<file path="src/rtl/imem_prog_loader_pkg.sv">
// Shared definitions for the instruction-memory program loader.
// The memory geometry and the frame/pad byte values are also used by the
// processor's inst_mem, so they live here rather than in the loader itself.
package imem_prog_loader_pkg;

  localparam int IMEM_ADDR_W = 4;
  localparam int IMEM_DATA_W = 8;

  localparam logic [IMEM_DATA_W-1:0] DEF_SYNC_BYTE = 8'hA5;
  localparam logic [IMEM_DATA_W-1:0] DEF_HALT_WORD = 8'hFF;

  // Loader sequencing: wait for sync, read length, stream instructions,
  // compare checksum, optionally pad with halts, then run.
  typedef enum logic [2:0] {
    IDLE = 3'd0,
    LEN  = 3'd1,
    DATA = 3'd2,
    CSUM = 3'd3,
    FILL = 3'd4,
    DONE = 3'd5
  } state_t;

endpackage

</file>
<file path="src/rtl/imem_prog_loader.sv">
// Instruction-memory program loader.
// Accepts a framed program (SYNC, LEN, LEN instruction bytes, XOR checksum)
// on a valid/ready byte stream, writes it into inst_mem through a registered
// write port, and holds the processor in reset until a frame checks out.
// Build option: define IMEM_PROG_LOADER_HALT_PAD_EN to pad the unwritten tail
// of the memory with HALT_WORD after a good short frame.
module imem_prog_loader
  import imem_prog_loader_pkg::*;
#(
  parameter int                ADDR_W    = IMEM_ADDR_W,
  parameter int                DATA_W    = IMEM_DATA_W,
  parameter logic [DATA_W-1:0] SYNC_BYTE = DEF_SYNC_BYTE,
  parameter logic [DATA_W-1:0] HALT_WORD = DEF_HALT_WORD
) (
  input  logic              clk,
  input  logic              rst,
  input  logic [DATA_W-1:0] in_data,
  input  logic              in_valid,
  output logic              in_ready,
  output logic              imem_we,
  output logic [ADDR_W-1:0] imem_waddr,
  output logic [DATA_W-1:0] imem_wdata,
  output logic              cpu_rst,
  output logic              load_done,
  output logic              load_err
);

  localparam int DEPTH = 2 ** ADDR_W;
  // Depth expressed at the byte width (for the LEN range check) and at the
  // address-counter width (which is one bit wider so it can hold DEPTH).
  localparam logic [DATA_W-1:0] DEPTH_B = DATA_W'(DEPTH);
  localparam logic [ADDR_W:0]   DEPTH_A = (ADDR_W + 1)'(DEPTH);

  state_t state, state_next;

  logic [ADDR_W:0]   count;
  logic [ADDR_W:0]   addr;
  logic [DATA_W-1:0] csum;

  logic              we_q;
  logic              xfer;
  logic              we_next;
  logic [DATA_W-1:0] wdata_next;
  logic              err_set;
  logic              err_clr;
  logic              len_load;
  logic              data_step;
  logic              fill_step;

  // The loader stalls the stream only while padding; ready also drops while
  // rst is held so nothing is consumed during reset.
  assign in_ready = rst & (state != FILL);
  assign xfer     = in_valid & in_ready;

  // A write pulse already in flight is suppressed as soon as rst is asserted,
  // so a reset mid-frame never lets one more byte reach inst_mem.
  assign imem_we  = we_q & rst;

  // Next-state and per-cycle actions of the frame sequencer.
  always_comb begin
    state_next = state;
    we_next    = 1'b0;
    wdata_next = in_data;
    err_set    = 1'b0;
    err_clr    = 1'b0;
    len_load   = 1'b0;
    data_step  = 1'b0;
    fill_step  = 1'b0;
    case (state)
      IDLE: begin
        if (xfer && (in_data == SYNC_BYTE)) begin
          err_clr    = 1'b1;
          state_next = LEN;
        end
      end
      LEN: begin
        if (xfer) begin
          if ((in_data == '0) || (in_data > DEPTH_B)) begin
            err_set    = 1'b1;
            state_next = IDLE;
          end else begin
            len_load   = 1'b1;
            state_next = DATA;
          end
        end
      end
      DATA: begin
        if (xfer) begin
          we_next   = 1'b1;
          data_step = 1'b1;
          // addr holds the index of the byte being accepted now.
          if ((addr + 1'b1) == count) begin
            state_next = CSUM;
          end
        end
      end
      CSUM: begin
        if (xfer) begin
          if (in_data == csum) begin
`ifdef IMEM_PROG_LOADER_HALT_PAD_EN
            if (count < DEPTH_A) begin
              state_next = FILL;
            end else begin
              state_next = DONE;
            end
`else
            state_next = DONE;
`endif
          end else begin
            err_set    = 1'b1;
            state_next = IDLE;
          end
        end
      end
      FILL: begin
        // One halt word per cycle from LEN up to the last address.
        we_next    = 1'b1;
        wdata_next = HALT_WORD;
        fill_step  = 1'b1;
        if (addr == (DEPTH_A - 1'b1)) begin
          state_next = DONE;
        end
      end
      DONE: begin
        if (xfer && (in_data == SYNC_BYTE)) begin
          state_next = LEN;
        end
      end
      default: begin
        state_next = IDLE;
      end
    endcase
  end

  // Control registers and the registered inst_mem write port.
  always_ff @(posedge clk) begin
    if (!rst) begin
      state      <= IDLE;
      cpu_rst    <= 1'b1;
      load_done  <= 1'b0;
      load_err   <= 1'b0;
      we_q       <= 1'b0;
      imem_waddr <= '0;
      imem_wdata <= '0;
    end else begin
      state     <= state_next;
      // The processor runs only while the loader sits in DONE; leaving DONE
      // on a new sync byte re-asserts its reset on the same edge.
      cpu_rst   <= (state_next != DONE);
      load_done <= (state_next == DONE);
      if (err_set) begin
        load_err <= 1'b1;
      end else if (err_clr) begin
        load_err <= 1'b0;
      end
      we_q <= we_next;
      if (we_next) begin
        imem_waddr <= addr[ADDR_W-1:0];
        imem_wdata <= wdata_next;
      end
    end
  end

  // Frame datapath: byte counter, write address and running XOR checksum.
  // These are always re-initialised by the LEN byte before use.
  always_ff @(posedge clk) begin
    if (len_load) begin
      count <= in_data[ADDR_W:0];
      addr  <= '0;
      csum  <= '0;
    end else if (data_step) begin
      addr  <= addr + 1'b1;
      csum  <= csum ^ in_data;
    end else if (fill_step) begin
      addr  <= addr + 1'b1;
    end
  end

endmodule

</file>
<file path="config.mk">
export PLATFORM = asap7
export DESIGN_NAME = imem_prog_loader
export DESIGN_NICKNAME = d
export VERILOG_FILES = /design/src/rtl/imem_prog_loader_pkg.sv /design/src/rtl/imem_prog_loader.sv
export SDC_FILE = /design/constraint.sdc
export NUM_CORES = 1
export LEC_CHECK = 0
export ABC_CLOCK_PERIOD_IN_PS = 210
export BUFFER_PORTS_ARGS = -buffer_cell BUFx2_ASAP7_75t_R
export CORE_MARGIN = 1
export CORE_UTILIZATION = 52
export CORNER = BC
export DETAILED_ROUTE_END_ITERATION = 7
export HOLD_SLACK_MARGIN = 5.0
export PLACE_DENSITY = 0.89
export SKIP_CTS_REPAIR_TIMING = 1
export SLEW_MARGIN = 20
export SYNTH_ARGS = -nofsm -noshare
export SYNTH_HDL_FRONTEND = slang
export SYNTH_SLANG_ARGS = --single-unit
</file>
<file path="constraint.sdc">
# times in ps, capacitances in fF
create_clock -name clk -period 210 [get_ports clk]
set_clock_uncertainty 15 [all_clocks]
set_input_delay 42 -clock clk [delete_from_list [all_inputs] [get_ports clk]]
set_output_delay 42 -clock clk [all_outputs]
set_load 0.5 [all_outputs]
</file>
==> run summary, run 1 <==
Cell internal power was estimated by the tool at 0.399 mW. For the data required time of the critical path, the log shows 153 ps. Summing over every cut layer, the via total after detailed routing is 2033. The tools report the number of hold violations in the final report as 0. The tree built by TritonCTS fans out to 37 sinks. The clock network power share was 33.7%. Relative to the synthesized area, the layout overhead comes to 20.3%.

The core region is 53.9 um2. The die covers 89.1 um2. The tree is rooted in a BUFx2_ASAP7_75t_R. Traced cell by cell, the critical path runs through INVx2, OR3x1, AND2x2, BUFx3. Net switching power: 0.130 mW. The tools report the last element of the critical path as in_ready. The per-instance average area after synthesis came out at 0.132 um2. The slew at the pin closest to its max-slew limit was 45.0 ps; the number of standard-cell rows in the floorplan was 27.

Once layout is done, the placed cells without fillers occupy 34.6 um2. The via count normalized by instance count was 6.27. Final sum of negative setup slack: -6.30 ps. By area the synthesized netlist is led by DFFHQNx1_ASAP7_75t_R 37%, XNOR2x2_ASAP7_75t_R 8.4%, AND2x2_ASAP7_75t_R 6.4%, OA21x2_ASAP7_75t_R 6.4%, OR3x1_ASAP7_75t_R 4.0%. Measured against its own limit, the worst slew margin works out to 85.9%. For the post-route total power, the log shows 0.529 mW.

The largest net degree at the start of global routing came out at 21. The share of total power dissipated in combinational logic is 12.6%. After detailed routing, the number of remaining DRC violations is 0. For the worst-skew pair, the clock arrives at the later sink with an insertion delay of 39 ps. Critical register-to-register path endpoint: count[0].

Setup slack on the worst reg-to-reg path comes out at 1 ps. Most frequently used cell type in the post-synthesis netlist: DFFHQNx1_ASAP7_75t_R. Global routing consumed, over all layers together, 7.18% of the routing resources. For the global-route wire length before repair, the log shows 816 um. The startpoint type of the worst setup path is a flip-flop. The post-route minimum period was 216 ps. The number of input and output port buffers inserted was 27; the standby leakage power was 26.4 nW.

The logs give 3350 uV for the worst IR drop on VDD and 4 for the number of detailed-routing iterations run before antenna repair. Along the worst path, the maximum fanout reaches 4. The effective utilization at floorplan came out at 53.4%. The fraction of synthesis flops using an asynchronous set or reset pin came out at 0%. After clock tree synthesis, the clock-pin slew on the worst setup and hold paths is 26 ps.

The run gives 30 as the count of distinct cell types in the synthesized netlist. The biggest area contributor in the post-synthesis netlist is DFFHQNx1_ASAP7_75t_R. Ranked by instance count, the synthesized netlist is headed by 37 x DFFHQNx1_ASAP7_75t_R, 24 x INVx1_ASAP7_75t_R, 21 x AND2x2_ASAP7_75t_R.

The yosys synthesis warning count is 1, and the worst setup slack after layout is -6.30 ps. The most used flip-flop cell after synthesis is DFFHQNx1_ASAP7_75t_R. The power density normalized to cell area was 15300 nW/um2; the instance area at placement was 33.2 um2. The min-delay analysis places its worst path in the category input port to flip-flop.

The type of destination of the critical path is an output pin. At the placement stage, the worst setup path has a slack of -1.47 ps. Dividing the detail-routed wire length by the instance count gives 1.59 um. The leftover overflow at the end of global routing is 0. The reg-to-reg critical path startpoint was state[0].

The number of synthesized register bits was 37. Routability-driven placement finished with a final weighted congestion of 0.537. The die boundary width is 9.44 um, and the I/O pin count is 28. The run gives 37.5% as the sequential cell area fraction in the yosys report.

TritonCTS built the clock tree. Setup repair after global routing could not meet its margin everywhere. The TritonCTS buffer count is 5. The worst setup path is of the flip-flop to output pin kind. The H-tree was split into 2 levels. The clock passes through at most 2 buffers. First element of the critical path: state[0]. For this block, the initial DRC count from the detailed router was 25. The largest incremental delay on the critical path is 51 ps. The number of cells on the worst reg-to-reg path is 7. The final reports fail on setup timing.

The critical path arrival was 159 ps. Measured along the y axis, the die boundary spans 9.44 um. The repair_antennas step left the layout with diodes totalling 0. The number of setup violations in the final report was 1. The max-slew violation total from the final report came out at 0. Timing would allow up to 4620 MHz. Number of global-route vias before repair: 1922.

Once detail routing completed, the nets flagged for antenna violations numbered 0. The HPWL after detailed placement is 380 um. The layout cell share with drive strength beyond 1 is 50.4%.

The slowest stage of the critical path belongs to the cell DFFHQNx2_ASAP7_75t_R. The synthesized design devotes to its leading area cell type 37.5% of total area. The final layout net count was 280; the final hold slack was 6.62 ps. Summed over all layers, the routed wires come to 516 um. For the net count after synthesis, the log shows 229. Source of the worst hold timing path: in_data[2]. The part of the cycle the worst path needs works out to 103%.

The cell count after synthesis came out at 218. The flow ran to the end, but the final reports show violations. The post-synth design cell area was 28.8 um2. The net switching fraction of the power was 24.6%; the sequential share of power was 53.7%.

Across the run, the number of max-cap violations was 0.
-- metrics by stage --
| stage | utilization [%] | instances |
|---|---|---|
| final | 64.2 | 324 |
| after CTS | 63.2 | 318 |
| after floorplan | - | 218 |
| after detailed placement | 61.6 | 310 |
| after global placement | 61.6 | 310 |
| after global routing | 64.2 | 324 |
-- layer usage --
layer / vias to the layer above / wire length [um] / part of all wire (%) / track usage [%]
M1: 813 / - / - / -
M2: 1084 / 192 / 37 / 15.5
M3: 118 / 248 / 48 / 14.4
M4: 18 / 61 / 12 / 2.87
M5: 0 / 14 / 2.7 / 2.08
M6: 0 / 0 / 0 / 0
M7: - / 0 / 0 / 0
-- final cells by class --
class | instances | area (um2)
clock buffer | 8 | 0.831
fill | 250 | 19.3
inverter | 26 | 1.17
multi-input combinational | 143 | 15.7
sequential | 37 | 10.8
tap | 54 | 1.57
timing repair buffer | 56 | 4.58
-- placed cells by master, fill, tap and decap left out --
| cell | count |
|---|---|
| AND4x1_ASAP7_75t_R | 5 |
| AO21x1_ASAP7_75t_R | 10 |
| AO33x2_ASAP7_75t_R | 1 |
| INVx2_ASAP7_75t_R | 2 |
| BUFx3_ASAP7_75t_R | 29 |
| AND4x2_ASAP7_75t_R | 1 |
| NAND2x2_ASAP7_75t_R | 1 |
| OA21x2_ASAP7_75t_R | 18 |
| BUFx12_ASAP7_75t_R | 1 |
| BUFx2_ASAP7_75t_R | 31 |
| OR3x1_ASAP7_75t_R | 13 |
| NAND2x1_ASAP7_75t_R | 8 |
| DFFHQNx2_ASAP7_75t_R | 1 |
| INVx1_ASAP7_75t_R | 24 |
| NOR2x1_ASAP7_75t_R | 9 |
| XNOR2x1_ASAP7_75t_R | 6 |
| OR5x1_ASAP7_75t_R | 1 |
| OA211x2_ASAP7_75t_R | 7 |
| NOR3x1_ASAP7_75t_R | 3 |
| OR2x2_ASAP7_75t_R | 2 |
| AO31x2_ASAP7_75t_R | 1 |
| XNOR2x2_ASAP7_75t_R | 15 |
| AOI22x1_ASAP7_75t_R | 1 |
| OAI21x1_ASAP7_75t_R | 4 |
| BUFx6f_ASAP7_75t_R | 1 |
| AND3x1_ASAP7_75t_R | 6 |
| OR4x1_ASAP7_75t_R | 7 |
| AOI21x1_ASAP7_75t_R | 1 |
| BUFx4f_ASAP7_75t_R | 2 |
| DFFHQNx1_ASAP7_75t_R | 36 |
| XOR2x2_ASAP7_75t_R | 2 |
| AND2x2_ASAP7_75t_R | 21 |
-- state kept, by name, summed over array words and instances (netlist names) --
name / flops
count: 5
load_done: 1
imem_waddr: 4
we_q: 1
csum: 8
addr: 5
imem_wdata: 8
cpu_rst: 1
state: 3
load_err: 1
-- logic make-up (layout without fill, tap and decap cells) --
family / Yosys count / after routing / share of synthesized area, %
compound gates: 43 / 43 / 16.1
xor+xnor: 23 / 23 / 13.1
buf+inv: 38 / 90 / 8.11
flops: 37 / 37 / 37.5
simple gates: 77 / 77 / 25.2
-- power groups by stage --
| stage | combinational [mW] | sequential, mW | clock, mW |
|---|---|---|---|
| floorplan | 0.0573 | 0.287 | 0 |
| global placement | 0.0657 | 0.295 | 0 |
| detailed placement | 0.0662 | 0.295 | 0 |
| CTS | 0.0666 | 0.284 | 0.177 |
| global route | 0.0692 | 0.285 | 0.185 |
| finish | 0.0667 | 0.284 | 0.178 |
-- critical path: cells and delay by family (launching register included) --
kind / cells / cell delay [ps]
flops: 1 / 51
simple gates: 2 / 45
buf+inv: 2 / 24
-- worst min path at each step --
stage	to	slack, ps	cells past startpoint
floorplan	count[3]	30	2
global placement	count[3]	32	2
detailed placement	count[3]	32	2
CTS	count[2]	6	2
global route	count[2]	5	2
finish	count[2]	7	2
Power figures use the tool's default switching activity.
==> inputs of run 2 (changes only) <==
Settings changed: ABC_CLOCK_PERIOD_IN_PS 210 to 220, CORE_UTILIZATION 52 to 57, GPL_ROUTABILITY_DRIVEN set to 1, PLACE_DENSITY 0.89 to 0.92, SKIP_CTS_REPAIR_TIMING 1 to unset.
Clock period 210 ps to 220 ps, I/O delays scaled along.
==> run 2 against run 1 <==
  * The flow now finishes without violations
  * Non-clock buffer count fell by 13
  * Cell count fell by 4.6%
  * Critical path type unchanged
  * Sequential power fell by 5%
  * Die area fell by 7.0%
  * Largest cell class unchanged
  * Critical path depth did not move
  * Wire length fell by 9.5%
  * Sequential cell count did not move
  * Combinational power fell by 12%
  * Clock power fell by 23%
==> run summary, run 2 (synthesized netlist as in run 1, its figures left out) <==
The worst IR drop on VDD is 4520 uV. For this run, global-route usage on M3 was measured as 15.5%. In this run the worst path has a maximum fanout of 4. The number of global-route vias before repair is 1820, and the final hold slack is 7.79 ps. Measured along the x axis, the die boundary spans 9.11 um.

The detailed-route DRC error count is 0. For the worst setup slack after layout, the log shows 4.08 ps. Clock tree synthesis found a total of 37 sinks. STA classifies the critical path startpoint as a flip-flop. Timing would allow up to 4630 MHz. The worst register-to-register path has a setup slack of 21 ps.

In this run the core area contains 26 standard-cell rows. The layout cell share with drive strength beyond 1 is 48.2%. In this run the vertical extent of the chip is 9.11 um.

The data required time of the critical path is 161 ps, and the leftover overflow at the end of global routing is 0. The routed design has 467 um of wire. The final instance count without filler cells is 309.

TritonCTS built the clock tree. After layout, the worst path uses 98.1% of the clock period. The die covers 82.9 um2. Area growth from synthesis to layout: 15.5%. Counting along the longest clock path gives a buffer depth of 2. The worst hold path terminates at count[2]. Routability-driven placement finished with a final weighted congestion of 0.539. The largest registers in the layout are csum (8), imem_wdata (8). CTS built an H-tree with a depth of 2. The tool flagged a number of max-cap violations equal to 0.

The number of design-rule violations left by the first detailed-router iteration was 35. The source of the worst hold timing path was in_data[2]. For the final layout net count, the log shows 267. The classification of the worst setup path is flip-flop to output pin. The run gives 1933 as the total via count in the routed design. The critical path arrival is 157 ps. STA classifies the critical path endpoint as an output pin.

The library cells used most frequently in the layout, excluding fill and tap cells, are 36 x DFFHQNx1_ASAP7_75t_R, 32 x BUFx2_ASAP7_75t_R, 23 x INVx1_ASAP7_75t_R. The first global-routing pass estimated 779 um of wire. Global routing consumed, on the M4 layer, 3.49% of the routing resources. Global routing used 7.57% of the available tracks. At the pin with the least slew margin, the transition time is 48.3 ps. Counting instances, the worst hold path has a depth of 2. Setup violations remaining at the end of the flow were counted as 0.

For the number of hold violations in the final report, the log shows 0. Input and output buffers added on the ports amount to 27. The max-slew violation total from the final report was 0. For the finished layout, the period the worst path requires is 216 ps. The power density normalized to cell area was 14100 nW/um2; the standby leakage power was 24.7 nW. The library cell used most frequently in the layout, excluding fill and tap cells, is DFFHQNx1_ASAP7_75t_R. The tightest slew margin relative to the limit is 84.9%. The core outline area was 49.7 um2; the depth of the worst register-to-register path was 5. Setup slack at placement: 5.37 ps. The first detailed-routing pass took 4 iterations. Using the TritonRoute via totals, the vias-per-cell ratio works out to 6.26.

The design area was 33.2 um2. The effective utilization at floorplan is 58.0%. The worst register-to-register path ends at load_done. The worst register-to-register path begins at addr[1].

The HPWL after detailed placement is 364 um. Buffers inserted during clock tree synthesis total 5. The clock root buffer was BUFx2_ASAP7_75t_R. The placed instances occupy a cell area of 32.3 um2. The average detailed-routed wire length per instance is 1.51 um.

The flow ran to the end, and the final reports show no timing, DRC or antenna violations. The run gives 0 as the count of nets left with antenna violations after detail routing. For the number of diodes added for antenna fixing, the log shows 0. The class of the tightest hold or removal check was input port to flip-flop. The clock-pin slew on the worst setup and hold paths works out to 26 ps. The tools report the cell count after placement as 298. The post-route total power is 0.467 mW. Entering global routing, the biggest net connects 13 pins.

Setup repair after global routing could not meet its margin everywhere. Peak-usage layer in the global routing report: M2. The tools report the clock insertion delay at the later pin of the skew report as 39 ps. For this run, global-route usage on M2 was measured as 15.8%. For the I/O pin count, the log shows 28.
[run 2: per-layer routing]
| metal | vias to the layer above | wire (um) |
|---|---|---|
| M7 | - | 0 |
| M6 | 0 | 0 |
| M5 | 0 | 13 |
| M4 | 12 | 48 |
| M3 | 113 | 228 |
| M2 | 1019 | 177 |
| M1 | 789 | - |
[run 2: worst max-delay path, stage by stage (launching register included)]
cell,delay (ps)
DFFHQNx1_ASAP7_75t_R,44
BUFx3_ASAP7_75t_R,19
OR3x1_ASAP7_75t_R,26
AND2x2_ASAP7_75t_R,17
BUFx3_ASAP7_75t_R,11
[run 2: power breakdown]
| part | leakage [nW] | total (mW) | internal (mW) | switching, mW |
|---|---|---|---|---|
| clock | 0.397 | 0.137 | 0.0498 | 0.0874 |
| combinational | 18.8 | 0.0584 | 0.0330 | 0.0254 |
| sequential | 5.52 | 0.271 | 0.261 | 0.0105 |
| total | 24.7 | 0.467 | 0.344 | 0.123 |
[run 2: worst max-delay path by stage]
stage	startpoint	to	slack, ps	cells after the start
final	state[2]	in_ready	4	4
after global routing	state[2]	in_ready	-0.8	4
after CTS	state[2]	in_ready	0.3	4
after detailed placement	in_data[1]	count[4]	5	7
after global placement	in_data[1]	count[4]	7	7
after floorplan	state[1]	count[2]	19	6
[run 2: area by class of cell]
| type | count | area (um2) |
|---|---|---|
| Timing Repair Buffer | 43 | 3.44 |
| Tap cell | 52 | 1.52 |
| Clock inverter | 1 | 0.0729 |
| Clock buffer | 7 | 0.554 |
| Sequential cell | 37 | 10.8 |
| Multi-Input combinational cell | 143 | 15.7 |
| Inverter | 26 | 1.18 |
| Fill cell | 267 | 16.4 |
[run 2: stage by stage]
step,setup TNS [ps],util [%]
after floorplan,0,-
after global placement,0,65.0
after detailed placement,0,65.0
after CTS,0,66.5
after global routing,-0.756,66.9
final,0,66.9
[run 2: timing repair]
item	CTS	global route
hold buffers	0	0
setup endpoints to repair	1	1
resized for setup	1	2
endpoints found under the hold margin	0	0
pin swaps	0	1
setup buffers	1	2
==> inputs of run 3 (changes only) <==
Settings changed: PLACE_DENSITY 0.92 to 0.85.
==> run 3 against run 2 <==
  * Critical path depth unchanged
  * Sequential share of layout area decreased by 0.45 points
  * Critical path type unchanged
  * Largest power group unchanged
  * Clock-buffer cell count unchanged
==> run summary, run 3 (synthesized netlist as in run 1, its figures left out) <==
The most common cell after layout, fill and taps aside is DFFHQNx1_ASAP7_75t_R. For this run, the detailed router's first-pass iteration total came to 4. The area growth from synthesis to layout is 16.9%.

Entering global routing, the biggest net connects 13 pins. The worst hold path was traced through 2 stages. For the tightest slew margin relative to the limit, the log shows 83.8%. Along the worst path, the maximum fanout reaches 5.

The logs give 26 for the number of standard-cell rows in the floorplan and 0 for the number of diodes added for antenna fixing. Dividing the final minimum period by the clock period gives 96.6%. The detailed-route DRC error count was 0.

Leaving out fill and tap cells, the most frequent cells in the layout are 37 x DFFHQNx1_ASAP7_75t_R, 32 x BUFx2_ASAP7_75t_R, 23 x INVx1_ASAP7_75t_R. In this run the static leakage power is 25.0 nW. Max-slew violation total from the final report: 0. The routed layout has 1906 vias. The run gives 244 as the number of filler instances in the final layout. The logs give 0 for the number of violations of the max-capacitance limit and 40 ps for the clock insertion delay at the later pin of the skew report. At the end of routability-driven placement, the weighted congestion stood at 0.542. From bottom edge to top edge, the die measures 9.11 um. The finished cells cover 33.7 um2. TritonCTS built the clock tree. The first global-routing pass estimated 773 um of wire. Critical register-to-register path endpoint: state[0]. The clock-pin slew on the worst setup and hold paths is 27 ps, and the register-to-register setup slack is 20 ps. Once placement completed, the tool counted placed cells totaling 300. The clock net in this run drives a total of 37 sinks. The HPWL after detailed placement is 365 um. The source of the worst hold timing path is in_data[2].

For this run, the number of standard cells in the final layout without fillers is 310. The data required time of the critical path is 161 ps. The worst setup path is of the flip-flop to output pin kind.

After detailed routing, the total wire length is 468 um. Dividing the detail-routed via count by the number of cells gives 6.15. At the end of the flow, the number of nets in the layout was 268. At the worst endpoint, the arrival time is 154 ps.

The post-route netlist has 48.1% of its cells at a drive strength greater than 1. The largest registers in the layout are csum (8), imem_wdata (8). For the worst flop-to-flop path, the logic depth is 5. Post-route minimum period: 213 ps.

The worst IR drop on VDD is 5750 uV, and the number of design-rule violations left by the first detailed-router iteration is 8. The tools report the die area as 82.9 um2. The number of global-route vias before repair is 1830, and the leftover overflow at the end of global routing is 0.

The placed instances occupy a cell area of 32.5 um2. The tools report the clock root buffer as BUFx2_ASAP7_75t_R. Setup violations remaining at the end of the flow were counted as 0.

The worst setup path is launched from a flip-flop. The effective utilization at floorplan is 58.0%, and the number of input and output port buffers inserted is 27. The class of the tightest hold or removal check is input port to flip-flop. The longest clock path from root to sink contains 2 buffers. The number of hold violations in the final report is 0. The tools report the endpoint of the worst hold path as count[2]. The final sum of negative setup slack came out at 0 ps. For the TritonCTS buffer count, the log shows 5. For this run, the top clock speed supported by timing is 4700 MHz.

28 I/O pins were placed. The worst register-to-register path begins at addr[0]. The type of destination of the critical path was an output pin.

CTS built an H-tree with a depth of 2. Average detailed-routed wire length per instance: 1.51 um. At the pin with the least slew margin, the transition time is 51.8 ps.

The flow ran to the end, and the final reports show no timing, DRC or antenna violations. The die boundary width came out at 9.11 um. The power density normalized to cell area was 15600 nW/um2. The run gives 7.63% as the total global-route track usage. The core outline area came out at 49.7 um2. The run gives 0 as the count of nets left with antenna violations after detail routing. Setup repair after global routing left no endpoint under its margin.
==> run 3: cell count changes in the layout (fill, tap and decap cells not counted) <==
cell,delta
DFFHQNx2_ASAP7_75t_R,-1
DFFHQNx1_ASAP7_75t_R,+1
BUFx24_ASAP7_75t_R,+1
==> run 3: power breakdown <==
group	internal, mW	total, mW	switching, mW
clock	0.104	0.195	0.0909
combinational	0.0335	0.0585	0.0250
sequential	0.261	0.272	0.0112
==> run 3: area by class of cell <==
class	count	area [um2]	area share (%)
Clock buffer	7	0.919	2.73
Clock inverter	1	0.0729	0.217
Inverter	26	1.18	3.51
Multi-Input combinational cell	143	15.7	46.5
Sequential cell	37	10.8	32.1
Tap cell	52	1.52	4.51
Timing Repair Buffer	44	3.51	10.4
==> run 3: worst max path at each step <==
| stage | from | end | slack (ps) | cells past startpoint |
|---|---|---|---|---|
| after floorplan | state[1] | count[2] | 19 | 6 |
| after global placement | in_data[0] | load_done | 6 | 7 |
| after detailed placement | in_data[0] | load_done | 6 | 7 |
| after CTS | state[1] | in_ready | 2 | 4 |
| after global routing | state[2] | in_ready | 1 | 4 |
| final | state[2] | in_ready | 7 | 4 |
==> run 3: through the flow <==
step	worst slack [ps]	power [mW]	hold slack [ps]	util (%)
2_1_floorplan	18.7	0.329	30.1	-
3_3_place_gp	5.53	0.340	31.8	65.4
3_5_place_dp	5.86	0.341	32.4	65.4
4_1_cts	2.01	0.528	6.96	67.6
5_1_grt	1.18	0.539	5.73	67.8
6_report	7.40	0.526	8.36	67.8
==> run 3: what timing repair did <==
item | in CTS | in global routing
setup endpoints to repair | 1 | 1
hold buffers | 0 | 0
gates resized for setup | 0 | 1
pin swaps | 0 | 1
setup buffers | 1 | 1
==> run 3: critical path: stages, from the launching register on <==
cell and delay (ps):
DFFHQNx1_ASAP7_75t_R 42, BUFx3_ASAP7_75t_R 19, OR3x1_ASAP7_75t_R 25, AND2x2_ASAP7_75t_R 16, BUFx2_ASAP7_75t_R 12
==> run 3: layer usage <==
layer	routed length, um	vias to the layer above	track usage, %
M7	0	-	0
M6	0	0	0
M5	16	0	2.52
M4	54	15	3.85
M3	215	103	14.8
M2	182	997	16.1
M1	-	791	-
